===== src/rtl/syn_pwm_pkg.sv =====
// Shared definitions for the multi-channel PWM generator: mode and direction
// encodings, default field width and the duty-slice helper.
package syn_pwm_pkg;

   localparam logic       PWM_MODE_EDGE   = 1'b0;
   localparam logic       PWM_MODE_CENTER = 1'b1;

   localparam logic [0:0] DIR_UP   = 1'b0;
   localparam logic [0:0] DIR_DOWN = 1'b1;

   localparam int         PWM_RES_DEFAULT = 16;

   // LSB of channel ch inside the packed duty vector
   function automatic int duty_lsb(input int ch, input int res);
      return ch * res;
   endfunction

endpackage


===== src/rtl/pwm_chan_cmp.sv =====
// One PWM channel: duty compare and registered pin; with PWM_SOFT_START_EN
// defined, a running duty ramps toward the target once per period.
module pwm_chan_cmp
   import syn_pwm_pkg::*;
#(
   parameter int   P_RES        = PWM_RES_DEFAULT,
   parameter logic P_LED_ON_VAL = 1'b1,
   parameter int   P_RAMP_STEP  = 1
) (
   input  logic             clk_ir,
   input  logic             rst_il,
   input  logic             pwm_en_ih,
   input  logic             period_end_ih,
   input  logic [P_RES-1:0] cntr_id,
   input  logic [P_RES-1:0] duty_act_id,
   input  logic [P_RES-1:0] duty_tgt_id,
   output logic             pin_oh
);

   localparam logic [P_RES-1:0] RAMP_STEP_C = P_RES'(P_RAMP_STEP);

   logic [P_RES-1:0] duty_cmp;
   logic             pin_reg;
   logic             pin_next;
   logic             unused_sig;

`ifdef PWM_SOFT_START_EN
   logic [P_RES-1:0] run_reg;
   logic [P_RES-1:0] run_next;

   // Target is the value active will hold after this clock, so a commit on
   // the same period_end already steers the first ramp step.
   always_comb begin
      run_next = run_reg;
      if (!pwm_en_ih) begin
         run_next = '0;
      end else if (period_end_ih) begin
         if (run_reg < duty_tgt_id) begin
            run_next = ((duty_tgt_id - run_reg) > RAMP_STEP_C) ?
                       (run_reg + RAMP_STEP_C) : duty_tgt_id;
         end else if (run_reg > duty_tgt_id) begin
            run_next = ((run_reg - duty_tgt_id) > RAMP_STEP_C) ?
                       (run_reg - RAMP_STEP_C) : duty_tgt_id;
         end
      end
   end

   always_ff @(posedge clk_ir or negedge rst_il) begin
      if (!rst_il) begin
         run_reg <= '0;
      end else begin
         run_reg <= run_next;
      end
   end

   assign duty_cmp   = run_reg;
   assign unused_sig = ^duty_act_id;
`else
   assign duty_cmp   = duty_act_id;
   assign unused_sig = ^{duty_tgt_id, period_end_ih, RAMP_STEP_C};
`endif

   always_comb begin
      pin_next = ~P_LED_ON_VAL;
      if (pwm_en_ih && (cntr_id < duty_cmp)) begin
         pin_next = P_LED_ON_VAL;
      end
   end

   always_ff @(posedge clk_ir or negedge rst_il) begin
      if (!rst_il) begin
         pin_reg <= ~P_LED_ON_VAL;
      end else begin
         pin_reg <= pin_next;
      end
   end

   assign pin_oh = pin_reg;

endmodule


===== src/rtl/pwm_gen_mc.sv =====
// Multi-channel PWM generator: counter/direction FSM, shadowed duty/period/mode
// with valid/ready load, period-boundary commit. Optional PWM_SOFT_START_EN.
module pwm_gen_mc
   import syn_pwm_pkg::*;
#(
   parameter int   P_NO_CHANNELS    = 16,
   parameter int   P_PWM_RESOLUTION = PWM_RES_DEFAULT,
   parameter logic P_LED_ON_VAL     = 1'b1,
   parameter int   P_RAMP_STEP      = 1
) (
   input  logic                                  clk_ir,
   input  logic                                  rst_il,
   input  logic                                  pwm_en_ih,
   input  logic                                  pwm_load_ih,
   output logic                                  pwm_load_rdy_oh,
   input  logic [P_NO_CHANNELS*P_PWM_RESOLUTION-1:0] pwm_on_vec_id,
   input  logic [P_PWM_RESOLUTION-1:0]           pwm_period_id,
   input  logic                                  pwm_mode_ih,
   output logic                                  pwm_commit_oh,
   output logic                                  pwm_refresh_oh,
   output logic [P_NO_CHANNELS-1:0]              pwm_data_od
);

   localparam int RES = P_PWM_RESOLUTION;
   localparam int VW  = P_NO_CHANNELS * P_PWM_RESOLUTION;

   logic [RES-1:0] cntr_reg,       cntr_next;
   logic [0:0]     dir_reg,        dir_next;
   logic [VW-1:0]  act_vec_reg,    sh_vec_reg;
   logic [RES-1:0] act_period_reg, sh_period_reg;
   logic           act_mode_reg,   sh_mode_reg;
   logic           pending_reg;
   logic           refresh_reg;

   logic           period_end;
   logic           accept;
   logic           commit;
   logic           mode_chg;
   logic [VW-1:0]  duty_tgt_vec;

   always_comb begin
      period_end = (cntr_reg == act_period_reg);
      if (act_mode_reg == PWM_MODE_CENTER) begin
         period_end = (act_period_reg == '0) ||
                      ((dir_reg == DIR_DOWN) && (cntr_reg == '0));
      end
   end

   assign accept   = pwm_load_ih && !pending_reg;
   assign commit   = pending_reg && (period_end || !pwm_en_ih);
   assign mode_chg = commit && (sh_mode_reg != act_mode_reg);

   // Center mode turns at the top without repeating the peak, and the
   // down-count zero doubles as the first clock of the next period.
   always_comb begin
      cntr_next = cntr_reg;
      dir_next  = dir_reg;
      if (!pwm_en_ih || mode_chg) begin
         cntr_next = '0;
         dir_next  = DIR_UP;
      end else if (act_mode_reg == PWM_MODE_EDGE) begin
         cntr_next = period_end ? '0 : (cntr_reg + 1'b1);
         dir_next  = DIR_UP;
      end else if (act_period_reg == '0) begin
         cntr_next = '0;
         dir_next  = DIR_UP;
      end else if (dir_reg == DIR_UP) begin
         if (cntr_reg >= act_period_reg) begin
            cntr_next = act_period_reg - 1'b1;
            dir_next  = DIR_DOWN;
         end else begin
            cntr_next = cntr_reg + 1'b1;
         end
      end else begin
         if (cntr_reg == '0) begin
            cntr_next = {{(RES-1){1'b0}}, 1'b1};
            dir_next  = DIR_UP;
         end else begin
            cntr_next = cntr_reg - 1'b1;
         end
      end
   end

   always_ff @(posedge clk_ir or negedge rst_il) begin
      if (!rst_il) begin
         cntr_reg    <= '0;
         dir_reg     <= DIR_UP;
         refresh_reg <= 1'b0;
      end else begin
         cntr_reg    <= cntr_next;
         dir_reg     <= dir_next;
         refresh_reg <= pwm_en_ih && period_end;
      end
   end

   // Shadow and active register banks; accept and commit are exclusive.
   always_ff @(posedge clk_ir or negedge rst_il) begin
      if (!rst_il) begin
         sh_vec_reg     <= '0;
         sh_period_reg  <= '1;
         sh_mode_reg    <= PWM_MODE_EDGE;
         act_vec_reg    <= '0;
         act_period_reg <= '1;
         act_mode_reg   <= PWM_MODE_EDGE;
         pending_reg    <= 1'b0;
      end else begin
         if (accept) begin
            sh_vec_reg    <= pwm_on_vec_id;
            sh_period_reg <= pwm_period_id;
            sh_mode_reg   <= pwm_mode_ih;
            pending_reg   <= 1'b1;
         end else if (commit) begin
            act_vec_reg    <= sh_vec_reg;
            act_period_reg <= sh_period_reg;
            act_mode_reg   <= sh_mode_reg;
            pending_reg    <= 1'b0;
         end
      end
   end

   assign duty_tgt_vec = commit ? sh_vec_reg : act_vec_reg;

   genvar gi;
   generate
      for (gi = 0; gi < P_NO_CHANNELS; gi = gi + 1) begin : g_chan
         localparam int LSB = duty_lsb(gi, RES);
         pwm_chan_cmp #(
            .P_RES        (RES),
            .P_LED_ON_VAL (P_LED_ON_VAL),
            .P_RAMP_STEP  (P_RAMP_STEP)
         ) u_chan (
            .clk_ir        (clk_ir),
            .rst_il        (rst_il),
            .pwm_en_ih     (pwm_en_ih),
            .period_end_ih (period_end),
            .cntr_id       (cntr_reg),
            .duty_act_id   (act_vec_reg[LSB +: RES]),
            .duty_tgt_id   (duty_tgt_vec[LSB +: RES]),
            .pin_oh        (pwm_data_od[gi])
         );
      end
   endgenerate

   assign pwm_load_rdy_oh = !pending_reg;
   assign pwm_commit_oh   = commit;
   assign pwm_refresh_oh  = refresh_reg;

endmodule

===== config.mk =====
export PLATFORM = asap7
export DESIGN_NAME = pwm_gen_mc
export DESIGN_NICKNAME = d
export VERILOG_FILES = /design/src/rtl/syn_pwm_pkg.sv /design/src/rtl/pwm_chan_cmp.sv /design/src/rtl/pwm_gen_mc.sv
export SDC_FILE = /design/constraint.sdc
export NUM_CORES = 1
export LEC_CHECK = 0
export ABC_AREA = 1
export BUFFER_PORTS_ARGS = -buffer_cell BUFx2_ASAP7_75t_R
export CAP_MARGIN = 30
export CORE_MARGIN = 1.5
export CORE_UTILIZATION = 55
export CORNER = TC
export CTS_CLUSTER_SIZE = 8
export DETAILED_ROUTE_END_ITERATION = 7
export PLACE_DENSITY = 0.87
export SLEW_MARGIN = 20
export SYNTH_ARGS = -nofsm -noshare
export SYNTH_HDL_FRONTEND = slang
export SYNTH_SLANG_ARGS = --single-unit

===== constraint.sdc =====
# times in ps, capacitances in fF
create_clock -name clk_ir -period 380 [get_ports clk_ir]
set_input_delay 0 -clock clk_ir [delete_from_list [all_inputs] [get_ports clk_ir]]
set_output_delay 0 -clock clk_ir [all_outputs]
set_load 5 [all_outputs]

===== asap7_excerpts/config.mk =====
# Some lines of asap7/config.mk
# A value set with ?= is a default, which the design's own settings replace.
export DONT_USE_CELLS          = *x1p*_ASAP7* *xp*_ASAP7*
export DONT_USE_CELLS          += SDF* ICG*
export PLACE_DENSITY ?= 0.60
export MIN_ROUTING_LAYER       ?= M2
export MIN_CLK_ROUTING_LAYER   ?= M4
export MAX_ROUTING_LAYER       ?= M7

===== asap7_excerpts/tech.lef =====
# Some lines of asap7/lef/asap7_tech_1x_201209.lef
LAYER M1
  TYPE ROUTING ;
  DIRECTION VERTICAL ;
  PITCH 0.036 ;
  WIDTH 0.018 ;
END M1
LAYER M2
  TYPE ROUTING ;
  DIRECTION HORIZONTAL ;
  WIDTH 0.018 ;
  PITCH 0.045 0.036 ;
END M2
LAYER M3
  TYPE ROUTING ;
  DIRECTION VERTICAL ;
  PITCH 0.036 ;
  WIDTH 0.018 ;
END M3
LAYER M4
  TYPE ROUTING ;
  DIRECTION HORIZONTAL ;
  PITCH 0.048 ;
  WIDTH 0.024 ;
END M4
LAYER M5
  TYPE ROUTING ;
  DIRECTION VERTICAL ;
  PITCH 0.048 ;
  WIDTH 0.024 ;
END M5
LAYER M6
  TYPE ROUTING ;
  DIRECTION HORIZONTAL ;
  PITCH 0.064 ;
  WIDTH 0.032 ;
END M6
LAYER M7
  TYPE ROUTING ;
  DIRECTION VERTICAL ;
  PITCH 0.064 ;
  WIDTH 0.032 ;
  TYPE ROUTING ;
  DIRECTION VERTICAL ;
END M7
# Some lines of asap7/lef/asap7sc7p5t_28_R_1x_220121a.lef
SITE asap7sc7p5t
  CLASS CORE ;
  SIZE 0.054 BY 0.270 ;
END asap7sc7p5t

===== asap7_excerpts/setRC.tcl =====
# Some lines of asap7/setRC.tcl
# kohm/um and fF/um, for estimates until the routed wires are extracted.
set_layer_rc -layer M2 -resistance 4.62311E-02 -capacitance 1.84542E-01
set_layer_rc -layer M3 -resistance 3.63251E-02 -capacitance 1.53955E-01
set_layer_rc -layer M4 -resistance 2.03083E-02 -capacitance 1.89434E-01
set_layer_rc -layer M5 -resistance 1.93005E-02 -capacitance 1.71593E-01
set_layer_rc -layer M6 -resistance 1.18619E-02 -capacitance 1.76146E-01
set_layer_rc -layer M7 -resistance 1.25311E-02 -capacitance 1.47030E-01
set_wire_rc -signal -resistance 3.23151E-02 -capacitance 1.73323E-01
set_wire_rc -clock -resistance 5.13971E-02 -capacitance 1.44549E-01

===== asap7_excerpts/cells.lib =====
/* An excerpt, not the whole library; the values are those that the flow read. Cells: for some kinds
   of gate, the type with the most instances after synthesis of the first run. Some cells of the
   worst setup path after synthesis of the first run are included. Delay tables are given for some
   arcs of that path. Units and nominal conditions, the same in each file, are given once.
   Everything else is left out. */
/* asap7/lib/NLDM/asap7sc7p5t_INVBUF_RVT_TT_nldm_220122.lib.gz */
library (asap7sc7p5t_INVBUF_RVT_TT_nldm_211120) {
  delay_model : table_lookup;
  capacitive_load_unit (1,ff);
  leakage_power_unit : "1pW";
  time_unit : "1ps";
  voltage_unit : "1V";
  input_threshold_pct_fall : 50;
  input_threshold_pct_rise : 50;
  nom_temperature : 25;
  nom_voltage : 0.7;
  output_threshold_pct_fall : 50;
  output_threshold_pct_rise : 50;
  slew_lower_threshold_pct_fall : 10;
  slew_lower_threshold_pct_rise : 10;
  slew_upper_threshold_pct_fall : 90;
  slew_upper_threshold_pct_rise : 90;
  operating_conditions (PVT_0P7V_25C) {
    process : 1;
    temperature : 25;
    voltage : 0.7;
  }
  lu_table_template (delay_template_7x7_x1) {
    variable_1 : input_net_transition;
    variable_2 : total_output_net_capacitance;
  }
  cell (BUFx6f_ASAP7_75t_R) {
    area : 0.1458;
    pin (Y) {
      direction : output;
      function : "A";
      timing () {
        related_pin : "A";
        timing_sense : positive_unate;
        timing_type : combinational;
        cell_rise (delay_template_7x7_x1) {
          index_1 ("5, 10, 20, 40, 80, 160, 320");
          index_2 ("2.88, 5.76, 11.52, 23.04, 46.08, 92.16, 184.32");
          values ( \
            "14.6889, 17.1104, 21.3629, 29.3102, 44.8283, 75.684, 137.297", \
            "16.4199, 18.8364, 23.095, 31.0416, 46.5694, 77.4367, 139.047", \
            "19.7255, 22.1322, 26.3731, 34.3126, 49.7557, 80.5637, 142.182", \
            "24.7103, 27.1907, 31.4782, 39.4574, 54.9336, 85.8037, 147.427", \
            "31.5073, 34.1041, 38.4662, 46.4557, 61.9693, 92.7839, 154.335", \
            "40.4254, 43.3018, 47.886, 55.9021, 71.342, 102.21, 164.215", \
            "51.7087, 55.0676, 60.1395, 68.4044, 83.7605, 114.497, 176.085" \
          );
        }
      }
    }
    pin (A) {
      direction : input;
      capacitance : 1.20287;
      rise_capacitance : 1.20169;
      fall_capacitance : 1.20287;
    }
  }
  cell (INVx1_ASAP7_75t_R) {
    area : 0.04374;
    leakage_power () {
      value : 51.1588;
    }
    pin (Y) {
      direction : output;
      function : "!A";
    }
    pin (A) {
      direction : input;
      capacitance : 0.619928;
      rise_capacitance : 0.619928;
      fall_capacitance : 0.619647;
    }
  }
}
/* asap7/lib/NLDM/asap7sc7p5t_OA_RVT_TT_nldm_211120.lib.gz */
library (asap7sc7p5t_OA_RVT_TT_nldm_211120) {
  cell (OAI21x1_ASAP7_75t_R) {
    area : 0.11664;
    leakage_power () {
      value : 140.085;
    }
    pin (Y) {
      direction : output;
      function : "(!A1 * !A2) + (!B)";
    }
    pin (A1) {
      direction : input;
      capacitance : 1.1124;
      rise_capacitance : 1.1124;
      fall_capacitance : 1.09705;
    }
    pin (A2) {
      direction : input;
      capacitance : 0.952497;
      rise_capacitance : 0.952497;
      fall_capacitance : 0.952422;
    }
    pin (B) {
      direction : input;
      capacitance : 1.25069;
      rise_capacitance : 1.24855;
      fall_capacitance : 1.25069;
    }
  }
}
/* asap7/lib/NLDM/asap7sc7p5t_SEQ_RVT_TT_nldm_220123.lib */
library (asap7sc7p5t_SEQ_RVT_TT_nldm_220123) {
  cell (DFFASRHQNx1_ASAP7_75t_R) {
    area : 0.37908;
    leakage_power () {
      value : 288.555;
    }
    pin (QN) {
      direction : output;
      function : "IQN";
    }
    pin (CLK) {
      direction : input;
      capacitance : 0.462899;
      rise_capacitance : 0.462899;
      fall_capacitance : 0.461096;
    }
    pin (D) {
      direction : input;
      capacitance : 0.561679;
      rise_capacitance : 0.561679;
      fall_capacitance : 0.558755;
    }
    pin (RESETN) {
      direction : input;
      capacitance : 0.73979;
      rise_capacitance : 0.73979;
      fall_capacitance : 0.737324;
    }
    pin (SETN) {
      direction : input;
      capacitance : 1.07945;
      rise_capacitance : 1.07724;
      fall_capacitance : 1.07945;
    }
    ff (IQN,IQNN) {
      clear : "!SETN";
      clocked_on : "CLK";
      next_state : "!D";
      preset : "!RESETN";
    }
  }
}
/* asap7/lib/NLDM/asap7sc7p5t_SIMPLE_RVT_TT_nldm_211120.lib.gz */
library (asap7sc7p5t_SIMPLE_RVT_TT_nldm_211120) {
  lu_table_template (delay_template_7x7_x1) {
    variable_1 : input_net_transition;
    variable_2 : total_output_net_capacitance;
  }
  cell (NAND2x2_ASAP7_75t_R) {
    area : 0.1458;
    pin (Y) {
      direction : output;
      function : "(!A) + (!B)";
      timing () {
        related_pin : "B";
        timing_sense : negative_unate;
        timing_type : combinational;
        cell_rise (delay_template_7x7_x1) {
          index_1 ("5, 10, 20, 40, 80, 160, 320");
          index_2 ("1.44, 2.88, 5.76, 11.52, 23.04, 46.08, 92.16");
          values ( \
            "8.55846, 11.6375, 17.5814, 29.141, 52.0179, 97.6616, 188.907", \
            "10.295, 13.3457, 19.2224, 30.8196, 53.7091, 99.3381, 190.594", \
            "13.4508, 16.9193, 22.8014, 34.3481, 57.3793, 103.087, 194.19", \
            "17.9853, 22.6464, 30.0821, 42.0118, 64.8345, 110.384, 201.503", \
            "24.4276, 30.8978, 40.9095, 56.0028, 79.8764, 125.16, 216.191", \
            "33.6499, 42.5444, 56.2274, 77.4247, 108.551, 155.981, 247.081", \
            "47.8284, 59.1631, 78.1231, 107.036, 149.713, 212.42, 307.624" \
          );
        }
      }
    }
    pin (A) {
      direction : input;
      capacitance : 1.92205;
      rise_capacitance : 1.92205;
      fall_capacitance : 1.84754;
    }
    pin (B) {
      direction : input;
      capacitance : 2.03952;
      rise_capacitance : 2.03814;
      fall_capacitance : 2.03952;
    }
  }
  cell (NOR2x1_ASAP7_75t_R) {
    area : 0.08748;
    leakage_power () {
      value : 82.0628;
    }
    pin (Y) {
      direction : output;
      function : "(!A * !B)";
    }
    pin (A) {
      direction : input;
      capacitance : 1.00136;
      rise_capacitance : 0.963743;
      fall_capacitance : 1.00136;
    }
    pin (B) {
      direction : input;
      capacitance : 1.01718;
      rise_capacitance : 1.01718;
      fall_capacitance : 1.01471;
    }
  }
}

=== Use of the excerpt's cells after synthesis of the first run ===
{| class="wikitable"
|+ Instances and area
! library cell !! count !! area of all instances (um^2)
|-
| OAI21x1 || 618 || 72.084
|-
| DFFASRHQNx1 || 581 || 220.245
|-
| NOR2x1 || 409 || 35.779
|-
| INVx1 || 369 || 16.140
|-
| BUFx6f || 7 || 1.021
|-
| NAND2x2 || 5 || 0.729
|-
| types not in the excerpt (32) || 1211 || 126.525
|-
| all cells || 3200 || 472.523
|}

=== Slew, load and delay along the worst setup path after synthesis of the first run ===
Ideal clock, no wire load.

* Kind: register -> register
* Clock arrival at the launching flip-flop: 0.0 ps

{| class="wikitable"
|+ Arcs
! library cell !! timing arc !! edges !! slew at the input (ps) !! fanout !! load capacitance (fF) !! cell delay (ps)
|-
| DFFASRHQNx1 || CLK -> QN || rise -> fall || 0.0 || 5 || 5.40 || 77.2
|-
| NAND2x2 || A -> Y || fall -> rise || 54.1 || 4 || 4.77 || 33.6
|-
| NOR2x2 || A -> Y || rise -> fall || 37.4 || 3 || 3.51 || 22.5
|-
| NAND2x2 || B -> Y || fall -> rise || 23.5 || 6 || 5.19 || 22.8
|-
| NOR3x1 || B -> Y || rise -> fall || 29.9 || 1 || 0.96 || 19.0
|-
| AOI21x1 || A2 -> Y || fall -> rise || 23.0 || 7 || 6.77 || 38.7
|-
| AOI21x1 || A1 -> Y || rise -> fall || 66.9 || 4 || 4.87 || 38.0
|-
| NOR2x2 || B -> Y || fall -> rise || 46.6 || 4 || 3.94 || 24.4
|-
| BUFx6f || A -> Y || rise -> rise || 30.6 || 10 || 5.53 || 24.6
|-
| BUFx2 || A -> Y || rise -> rise || 13.0 || 10 || 9.52 || 36.9
|-
| OAI21x1 || A2 -> Y || rise -> fall || 45.1 || 1 || 1.25 || 16.8
|-
| OAI21x1 || B -> Y || fall -> rise || 18.7 || 1 || 0.56 || 9.3
|}

* Arrival: 363.7 ps
* Data required time: 351.6 ps
* Slack: -12.2 ps

==> impl_metrics.json, run 1 <==
{
  "grt_max_degree": 121,
  "ioPinCount": 296,
  "power.share.switching_pct": 40.8,
  "r2r_end": "act_vec_reg[119]",
  "routed_wl_um": 17700,
  "power_leakage_nw": 503,
  "grt_pass1_vias": 36300,
  "whs_ps": -1.23,
  "clock_tree.buffer_depth": 3,
  "final_cell_mix": "BUFx2 (1853), OAI21x1 (618), DFFASRHQNx1 (581), TIEHIx1 (581), NOR2x1 (409)",
  "cp_data_arrival_time_ps": 499,
  "grtUsagem3_pct": 35.0,
  "rows": 108,
  "final_common_cell": "BUFx2",
  "drive_gt1_share_pct": 41.6,
  "drc": 0,
  "num_vias": 45500,
  "nets": 5981,
  "failed_checks": "hold timing, slew limit, setup timing",
  "finClkSkew_ps": 14.7,
  "synthTopCellsByArea": "DFFASRHQNx1 (47%), OAI21x1 (15%), NOR2x1 (7.6%)",
  "gp_congestion": 0.591,
  "die-area_um2": 1040,
  "cts_made_buffers": 82,
  "dpl.hpwl_um": 7990,
  "drtIter0Drc": 1187,
  "ys_types": 38,
  "placedCellCount": 4268,
  "async_flop_share_pct": 100,
  "hold_path.class": "input pin to flip-flop",
  "finalHoldViolCount": 1,
  "hold_path.startpoint": "pwm_on_vec_id[222]",
  "crit_required_ps": 456,
  "grt_pass1_wl_um": 20800,
  "finalPower_mw": 10.5,
  "area_growth_pct": 43.1,
  "fin_cells": 5981,
  "fp.coreArea_um2": 853,
  "dieHeight_um": 32.3,
  "antenna_cells": 0,
  "top_usage_layer": "M3",
  "switchingPower_mw": 4.28,
  "reg2regPathDepth": 15,
  "worstSetupPathType": "flip-flop to flip-flop",
  "yosysTopAreaCellShare_pct": 46.6,
  "finalSetupViolations": 277,
  "p_int_mw": 6.20,
  "drtAntennaViolNets": 0,
  "yosysTopAreaCell": "DFFASRHQNx1",
  "cp_slowest_cell": "DFFASRHQNx1",
  "tns_ps": -5096,
  "r2r_setup_slack_ps": -42,
  "cp-end-kind": "flip-flop",
  "fin_crit_sh_pct": 111,
  "dpl_worst_slack_ps": -4.13,
  "gr-usage-m2_pct": 33.1,
  "grtUsageTotal_pct": 16.0,
  "crit_family": "buffers and inverters",
  "clk_latency_ps": 110,
  "ys_warn_count": 1,
  "worst_pin_slew_ps": 396,
  "p_comb_share_pct": 45.7,
  "outcome": "finished with violations",
  "htreeDepth": 3,
  "pwr-share-clk_pct": 22.3,
  "cp_num_buf_inv": 7,
  "p_per_area_nw_per_um2": 15500,
  "path_cells": "BUFx3 -> XOR2x2 -> NOR2x1 -> NAND2x1 -> NOR2x1 -> AOI21x1 -> AOI21x1 -> INVx2 -> AO21x2 -> BUFx16f -> BUFx3 -> BUFx12f -> BUFx3 -> BUFx12f -> OAI21x1",
  "grt_overflow": 0,
  "synth_flop_cell": "DFFASRHQNx1",
  "sequentialPowerShare_pct": 32.0,
  "root_buffer": "BUFx8",
  "fin_util_pct": 79.2,
  "die_w_um": 32.3,
  "r2r-start": "act_period_reg[11]",
  "port_buffers": 295,
  "hold_depth": 7,
  "cp_slowest_stage_delay_ps": 65,
  "rsz0062_at_grt": "true",
  "cp_common_cell": "BUFx3",
  "yosysSeqAreaShare_pct": 46.6,
  "postSynthAreaPerCell_um2": 0.148,
  "cp_max_fo": 18,
  "vias_per_cell": 7.62,
  "synth_seq_cells": 581,
  "firstDrtPassIters": 6,
  "maxSlewViolCount": 81,
  "initial_core_util_pct": 55.4,
  "max_freq_mhz": 2370,
  "cts_tree": "built",
  "start_kind": "flip-flop",
  "syn-cell-area_um2": 473,
  "grtUsagem4_pct": 4.52,
  "relSlewSlack_pct": -23.8,
  "min_to": "sh_vec_reg[222]",
  "min_period_ps": 422,
  "cts.sinks": 581,
  "max-vdd-ir-drop_v": 0.00675,
  "cap_violations": 0,
  "synth_cells": 3200,
  "fin_ws_ps": -42.4,
  "finalInstanceArea_um2": 676,
  "clk_pin_slew_ps": 14,
  "placed_cell_area_um2": 522,
  "post_drt_wl_per_cell_um": 2.97
}
## layout make-up
cell class	instances	area [um^2]
clock inverter	7	2.54
sequential	581	220
multi-input combinational	2002	212
tap	271	7.90
timing repair buffer	2081	166
inverter	375	16.6
tie	581	25.4
clock buffer	83	25.2
fill	2742	177
## worst max-delay path by stage
stage,start,endpoint,slack (ps),cells past startpoint
2_1_floorplan,act_period_reg[1],act_vec_reg[77],-4,11
3_3_place_gp,cntr_reg[0],act_vec_reg[241],2,12
3_5_place_dp,cntr_reg[0],act_vec_reg[241],-4,12
4_1_cts,cntr_reg[0],pwm_commit_oh,-30,14
5_1_grt,act_period_reg[11],act_vec_reg[120],-48,15
6_report,act_period_reg[11],act_vec_reg[119],-42,15
## Yosys cell counts, types with 5 or more instances
master	instances
AO21x1	309
BUFx3	14
INVx1	369
AO22x1	42
NOR2x1	409
BUFx2	182
AOI22x1	41
OA21x2	31
NAND2x2	5
NOR3x1	5
BUFx6f	7
XOR2x2	56
BUFx4f	9
AND2x2	12
BUFx12f	29
AND3x1	14
AO221x1	13
MAJx2	39
AND4x1	11
INVx2	6
OR3x1	23
XNOR2x2	13
AOI211x1	5
OR4x1	10
NAND2x1	201
DFFASRHQNx1	581
OAI21x1	618
OA211x2	29
AOI21x1	95
## routing by layer
layer,vias to the layer above,routed length [um]
M2,23500,4020
M5,46,1560
M6,24,37
M7,-,69
M1,14900,-
M4,1199,2900
M3,5843,9160
## kinds of logic (layout without fill, tap and decap cells)
kind of cell	after synthesis	in the layout	share of synthesized area (%)
buf+inv	616	2546	8.61
flops	581	581	46.6
other cells	1	581	0.00926
fa+ha+maj	39	39	1.08
compound gates	1190	1190	28.0
simple gates	704	704	13.4
xor+xnor	69	69	2.34
## tightest hold or removal path, delay by kind of cell
kind | cells | cell delay (ps)
AO/OA/AOI/OAI | 1 | 19
buffers and inverters | 6 | 103
## power by group through the flow
stage	Sequential [mW]	Combinational, mW	Clock, mW
floorplan	3.17	3.31	0
global placement	3.29	3.61	0
detailed placement	3.30	3.67	0
CTS	3.28	4.17	2.25
global route	3.36	4.90	2.38
finish	3.35	4.79	2.34
## timing repair
| item | 4_1_cts | 5_1_grt |
|---|---|---|
| pin swaps | 10 | 12 |
| endpoints found under the setup margin | 222 | 280 |
| setup buffers | 16 | 28 |
| resized for setup | 26 | 94 |
| hold buffers | 878 | 682 |
| gates cloned | 2 | 17 |
| hold endpoints to repair | 864 | 276 |
Power figures use the tool's default switching activity.
==> run 2, diff against run 1 <==
--- a/config.mk
+++ b/config.mk
@@ -6,14 +6,14 @@
 export NUM_CORES = 1
 export LEC_CHECK = 0
 export ABC_AREA = 1
-export BUFFER_PORTS_ARGS = -buffer_cell BUFx2_ASAP7_75t_R
 export CAP_MARGIN = 30
 export CORE_MARGIN = 1.5
 export CORE_UTILIZATION = 55
 export CORNER = TC
 export CTS_CLUSTER_SIZE = 8
 export DETAILED_ROUTE_END_ITERATION = 7
-export PLACE_DENSITY = 0.87
+export DONT_BUFFER_PORTS = 1
+export PLACE_DENSITY = 0.84
 export SLEW_MARGIN = 20
 export SYNTH_ARGS = -nofsm -noshare
 export SYNTH_HDL_FRONTEND = slang
==> impl_metrics.json, run 2 (same netlist as run 1, synthesis figures left out) <==
{
  "outcome": "finished with violations",
  "failed_checks": "hold timing, setup timing",
  "grt_pass1_wl_um": 19800,
  "crit_required_ps": 460,
  "grtUsageTotal_pct": 15.2,
  "post_drt_wl_per_cell_um": 3.13,
  "clk_pin_slew_ps": 11,
  "cp_slowest_stage_delay_ps": 80,
  "cts_tree": "built",
  "final_cell_mix": "BUFx2 (1814), OAI21x1 (618), DFFASRHQNx1 (581), TIEHIx1 (581), NOR2x1 (407)",
  "drc": 0,
  "finClkSkew_ps": 16.1,
  "max_freq_mhz": 2390,
  "drtAntennaViolNets": 0,
  "initial_core_util_pct": 55.4,
  "p_int_mw": 6.67,
  "routed_wl_um": 18700,
  "drtIter0Drc": 1407,
  "reg2regPathDepth": 13,
  "clk_latency_ps": 112,
  "crit_family": "buffers and inverters",
  "area_growth_pct": 44.3,
  "fp.coreArea_um2": 853,
  "min_period_ps": 418,
  "grt_pass1_vias": 33900,
  "power_leakage_nw": 517,
  "fin_cells": 5978,
  "power.share.switching_pct": 40.5,
  "max-vdd-ir-drop_v": 0.00684,
  "cap_violations": 0,
  "root_buffer": "BUFx8",
  "cp-end-kind": "flip-flop",
  "num_vias": 46500,
  "nets": 5978,
  "clock_tree.buffer_depth": 3,
  "r2r_end": "act_vec_reg[45]",
  "cp_num_buf_inv": 4,
  "firstDrtPassIters": 5,
  "worst_pin_slew_ps": 271,
  "port_buffers": 0,
  "path_cells": "XOR2x2 -> NOR2x2 -> NAND2x1 -> NOR2x1 -> AOI21x1 -> AOI21x1 -> BUFx3 -> NOR2x2 -> BUFx12f -> BUFx6f -> BUFx12f -> OAI21x1 -> OAI21x1",
  "sequentialPowerShare_pct": 30.0,
  "cts_made_buffers": 82,
  "fin_ws_ps": -37.6,
  "fin_crit_sh_pct": 110,
  "dieHeight_um": 32.3,
  "p_per_area_nw_per_um2": 16400,
  "dpl.hpwl_um": 7780,
  "cp_slowest_cell": "DFFASRHQNx1",
  "dpl_worst_slack_ps": -1.77,
  "ioPinCount": 296,
  "crit_start": "act_period_reg[11]",
  "p_comb_share_pct": 48.8,
  "grt_overflow": 0,
  "start_kind": "flip-flop",
  "die_w_um": 32.3,
  "r2r-start": "act_period_reg[11]",
  "r2r_setup_slack_ps": -38,
  "worstSetupPathType": "flip-flop to flip-flop",
  "finalPower_mw": 11.2,
  "crit_path_end": "act_vec_reg[45]",
  "grt_max_degree": 119,
  "rsz0062_at_grt": "true",
  "htreeDepth": 3,
  "maxSlewViolCount": 0,
  "hold_path.class": "input pin to flip-flop",
  "drive_gt1_share_pct": 41.7,
  "cp_data_arrival_time_ps": 497,
  "gp_congestion": 0.587,
  "finalHoldViolCount": 62,
  "placedCellCount": 3980,
  "pwr-share-clk_pct": 21.2,
  "cts.sinks": 581,
  "switchingPower_mw": 4.54,
  "antenna_cells": 0,
  "die-area_um2": 1040,
  "vias_per_cell": 7.78,
  "rows": 108,
  "whs_ps": -92.8,
  "final_common_cell": "BUFx2",
  "finalSetupViolations": 259,
  "relSlewSlack_pct": 15.4,
  "cp_max_fo": 18,
  "cp_num_cells": 13
}
-- run 2: cell count changes in the layout (fill, tap and decap cells not counted), moves of 6 or more --
cell | previous run | this run
BUFx12f | 35 | 47
BUFx2 | 1853 | 1814
BUFx24 | 2 | 8
BUFx3 | 124 | 139
-- run 2: how the worst min path moves through the flow --
stage	to	cells after the start	from	slack, ps
2_1_floorplan	act_period_reg[0]	0	rst_il	-27
3_3_place_gp	sh_vec_reg[42]	1	pwm_on_vec_id[42]	8
3_5_place_dp	sh_vec_reg[24]	1	rst_il	8
4_1_cts	pwm_refresh_oh	1	pwm_en_ih	-97
5_1_grt	pwm_refresh_oh	1	pwm_en_ih	-99
6_report	pwm_refresh_oh	1	pwm_en_ih	-93
-- run 2: stage by stage --
step | util, % | TNS (ps) | cell area (um^2)
2_1_floorplan | - | -540 | 498
3_3_place_gp | 58.7 | 0 | 501
3_5_place_dp | 58.7 | -6.44 | 501
4_1_cts | 69.4 | -9.31 | 592
5_1_grt | 79.9 | -5468 | 682
6_report | 79.9 | -4293 | 682
-- run 2: timing repair --
item,CTS,global route
gates cloned,1,29
hold endpoints to repair,1022,430
setup buffers,19,41
hold buffers,819,997
pin swaps,16,22
setup endpoints to repair,109,275
-- run 2: layer usage --
metal	track usage (%)	up-vias	wire, um
M1	-	14900	-
M2	33.0	24000	4190
M3	32.3	6188	9500
M4	4.43	1406	3150
M5	4.72	41	1770
M6	0	26	33
M7	0	-	64
-- run 2: layout make-up --
| cell class | instances | area (um^2) |
|---|---|---|
| clock buffer | 83 | 25.2 |
| clock inverter | 7 | 3.18 |
| fill | 2581 | 171 |
| inverter | 375 | 16.7 |
| multi-input combinational | 2002 | 212 |
| sequential | 581 | 220 |
| tap | 271 | 7.90 |
| tie | 581 | 25.4 |
| timing repair buffer | 2078 | 171 |
-- run 2: worst reg2reg max path, delay by kind of cell, from the launching register on --
kind                      cells  stage delay [ps]
buffers and inverters         4              124
DFF                           1               80
and+or+nand+nor               4               69
AOI/OAI and AO/OA             4               68
xor gates and xnor gates      1               50
-- run 2: power groups by stage --
| stage | registers (mW) | logic [mW] | clock network, mW |
|---|---|---|---|
| floorplan | 3.17 | 3.31 | 0 |
| global placement | 3.29 | 3.56 | 0 |
| detailed placement | 3.30 | 3.62 | 0 |
| CTS | 3.27 | 4.20 | 2.28 |
| global route | 3.37 | 5.58 | 2.40 |
| finish | 3.36 | 5.47 | 2.37 |
==> run 3, diff against run 2 <==
--- a/config.mk
+++ b/config.mk
@@ -14,6 +14,7 @@
 export DETAILED_ROUTE_END_ITERATION = 7
 export DONT_BUFFER_PORTS = 1
 export PLACE_DENSITY = 0.84
+export SETUP_SLACK_MARGIN = 5.0
 export SLEW_MARGIN = 20
 export SYNTH_ARGS = -nofsm -noshare
 export SYNTH_HDL_FRONTEND = slang
==> impl_metrics.json, run 3 (same netlist as run 1, synthesis figures left out) <==
{
  "grt_max_degree": 120,
  "antenna_cells": 0,
  "drtAntennaViolNets": 0,
  "rows": 108,
  "p_per_area_nw_per_um2": 16400,
  "initial_core_util_pct": 55.4,
  "routed_wl_um": 18500,
  "nets": 5941,
  "crit_path_end": "act_vec_reg[245]",
  "clock_tree.buffer_depth": 3,
  "die_w_um": 32.3,
  "worstSetupPathType": "flip-flop to flip-flop",
  "power_leakage_nw": 503,
  "min_period_ps": 414,
  "finClkSkew_ps": 13.0,
  "vias_per_cell": 7.81,
  "rsz0062_at_grt": "true",
  "num_vias": 46400,
  "root_buffer": "BUFx8",
  "fp.coreArea_um2": 853,
  "area_growth_pct": 42.7,
  "ioPinCount": 296,
  "crit_start": "cntr_reg[6]",
  "whs_ps": -93.3,
  "finalInstanceArea_um2": 674,
  "r2r_setup_slack_ps": -34,
  "failed_checks": "hold timing, setup timing",
  "worst_pin_slew_ps": 307,
  "fin_crit_sh_pct": 109,
  "relSlewSlack_pct": 4.02,
  "seqCellArea_um2": 220,
  "grt_pass1_vias": 34300,
  "dieHeight_um": 32.3,
  "cp_max_fo": 8,
  "drc": 0,
  "finalHoldViolCount": 150,
  "reg2regPathDepth": 13,
  "r2r-start": "cntr_reg[6]",
  "placed_cell_area_um2": 500,
  "outcome": "finished with violations",
  "gp_congestion": 0.597,
  "max-vdd-ir-drop_v": 0.00625,
  "cp_data_arrival_time_ps": 489,
  "m2Wirelength_um": 4070,
  "drive_gt1_share_pct": 41.2,
  "port_buffers": 0,
  "cap_violations": 0,
  "dr_wl_m4_um": 3110,
  "r2r_end": "act_vec_reg[245]",
  "tns_ps": -4785,
  "clk_pin_slew_ps": 11,
  "maxSlewViolCount": 0,
  "start_kind": "flip-flop",
  "hold_path.class": "input pin to flip-flop",
  "dpl_worst_slack_ps": -6.69,
  "dpl.hpwl_um": 7860,
  "grtUsageTotal_pct": 15.8,
  "firstDrtPassIters": 4,
  "die-area_um2": 1040,
  "fin_ws_ps": -33.5,
  "clk_latency_ps": 111,
  "multi_input_area_um2": 212,
  "cp-end-kind": "flip-flop",
  "fill_cells": 2588,
  "grt_pass1_wl_um": 20400,
  "max_freq_mhz": 2420,
  "cts_made_buffers": 82,
  "drtIter0Drc": 1247,
  "finalSetupViolations": 274,
  "htreeDepth": 3,
  "crit_required_ps": 456,
  "final_cell_mix": "BUFx2 (1815), OAI21x1 (618), DFFASRHQNx1 (581), TIEHIx1 (581), NOR2x1 (409)",
  "cts_tree": "built",
  "post_drt_wl_per_cell_um": 3.11,
  "cts.sinks": 581,
  "grt_overflow": 0,
  "final_common_cell": "BUFx2",
  "m3_wirelength_um": 9520,
  "finalPower_mw": 11.1
}
## run 3: cell count changes in the layout (fill, tap and decap cells not counted), sizes merged
cell / delta
CKINVDC: -4
BUF: -35
INV: +2
## run 3: metrics by stage
step | util, % | hold slack [ps] | std cells
4_1_cts | 70.3 | -93.5 | 4940
3_3_place_gp | 58.6 | 3.38 | 3979
3_5_place_dp | 58.6 | -0.971 | 3979
5_1_grt | 79.0 | -97.1 | 5941
2_1_floorplan | - | -26.7 | 3780
6_report | 79.0 | -93.3 | 5941
## run 3: where the power goes
part | internal, mW | total, mW | leakage (nW) | switching [mW]
Clock | 1.45 | 2.34 | 42.1 | 0.891
Sequential | 2.66 | 3.36 | 97.7 | 0.698
Combinational | 2.52 | 5.40 | 364 | 2.88
Total | 6.63 | 11.1 | 503 | 4.47
## run 3: layer usage
layer	part of all wire, %	GRT usage [%]	up-vias
M1	-	-	14800
M2	22	33.3	23800
M3	51	34.4	6354
M4	17	4.70	1354
M5	9.2	4.64	47
M6	0.19	0	22
M7	0.26	0.0320	-
## run 3: worst min-delay path by stage
stage | from | endpoint | cells after the start
after global routing | pwm_en_ih | pwm_refresh_oh | 1
after CTS | pwm_en_ih | pwm_refresh_oh | 1
after floorplan | rst_il | act_period_reg[0] | 0
final | pwm_en_ih | pwm_refresh_oh | 1
after detailed placement | rst_il | sh_vec_reg[29] | 1
after global placement | rst_il | sh_vec_reg[28] | 1
## run 3: critical path: stages, from the launching register on
cell	delay, ps
DFFASRHQNx1	78
NAND2x1	28
NOR2x1	22
NAND2x1	20
NOR3x1	20
NAND3x1	26
AOI21x1	21
BUFx3	26
NOR2x2	26
BUFx12f	28
BUFx12f	22
BUFx12f	19
OAI21x1	13
OAI21x1	19
## run 3: what timing repair did
action,CTS,global route
endpoints found under the hold margin,1048,420
setup buffers,23,15
endpoints found under the setup margin,233,288
pin swaps,9,1
hold buffers,824,991
gates resized for setup,127,29
cloned,25,0
## run 3: layout make-up
class                      count  area share (%)
clock inverter                 5           0.186
timing repair buffer        2041            24.5
tap                          271            1.17
clock buffer                  85            3.83
inverter                     375            2.48
sequential                   581            32.7
tie                          581            3.77
multi-input combinational   2002            31.4
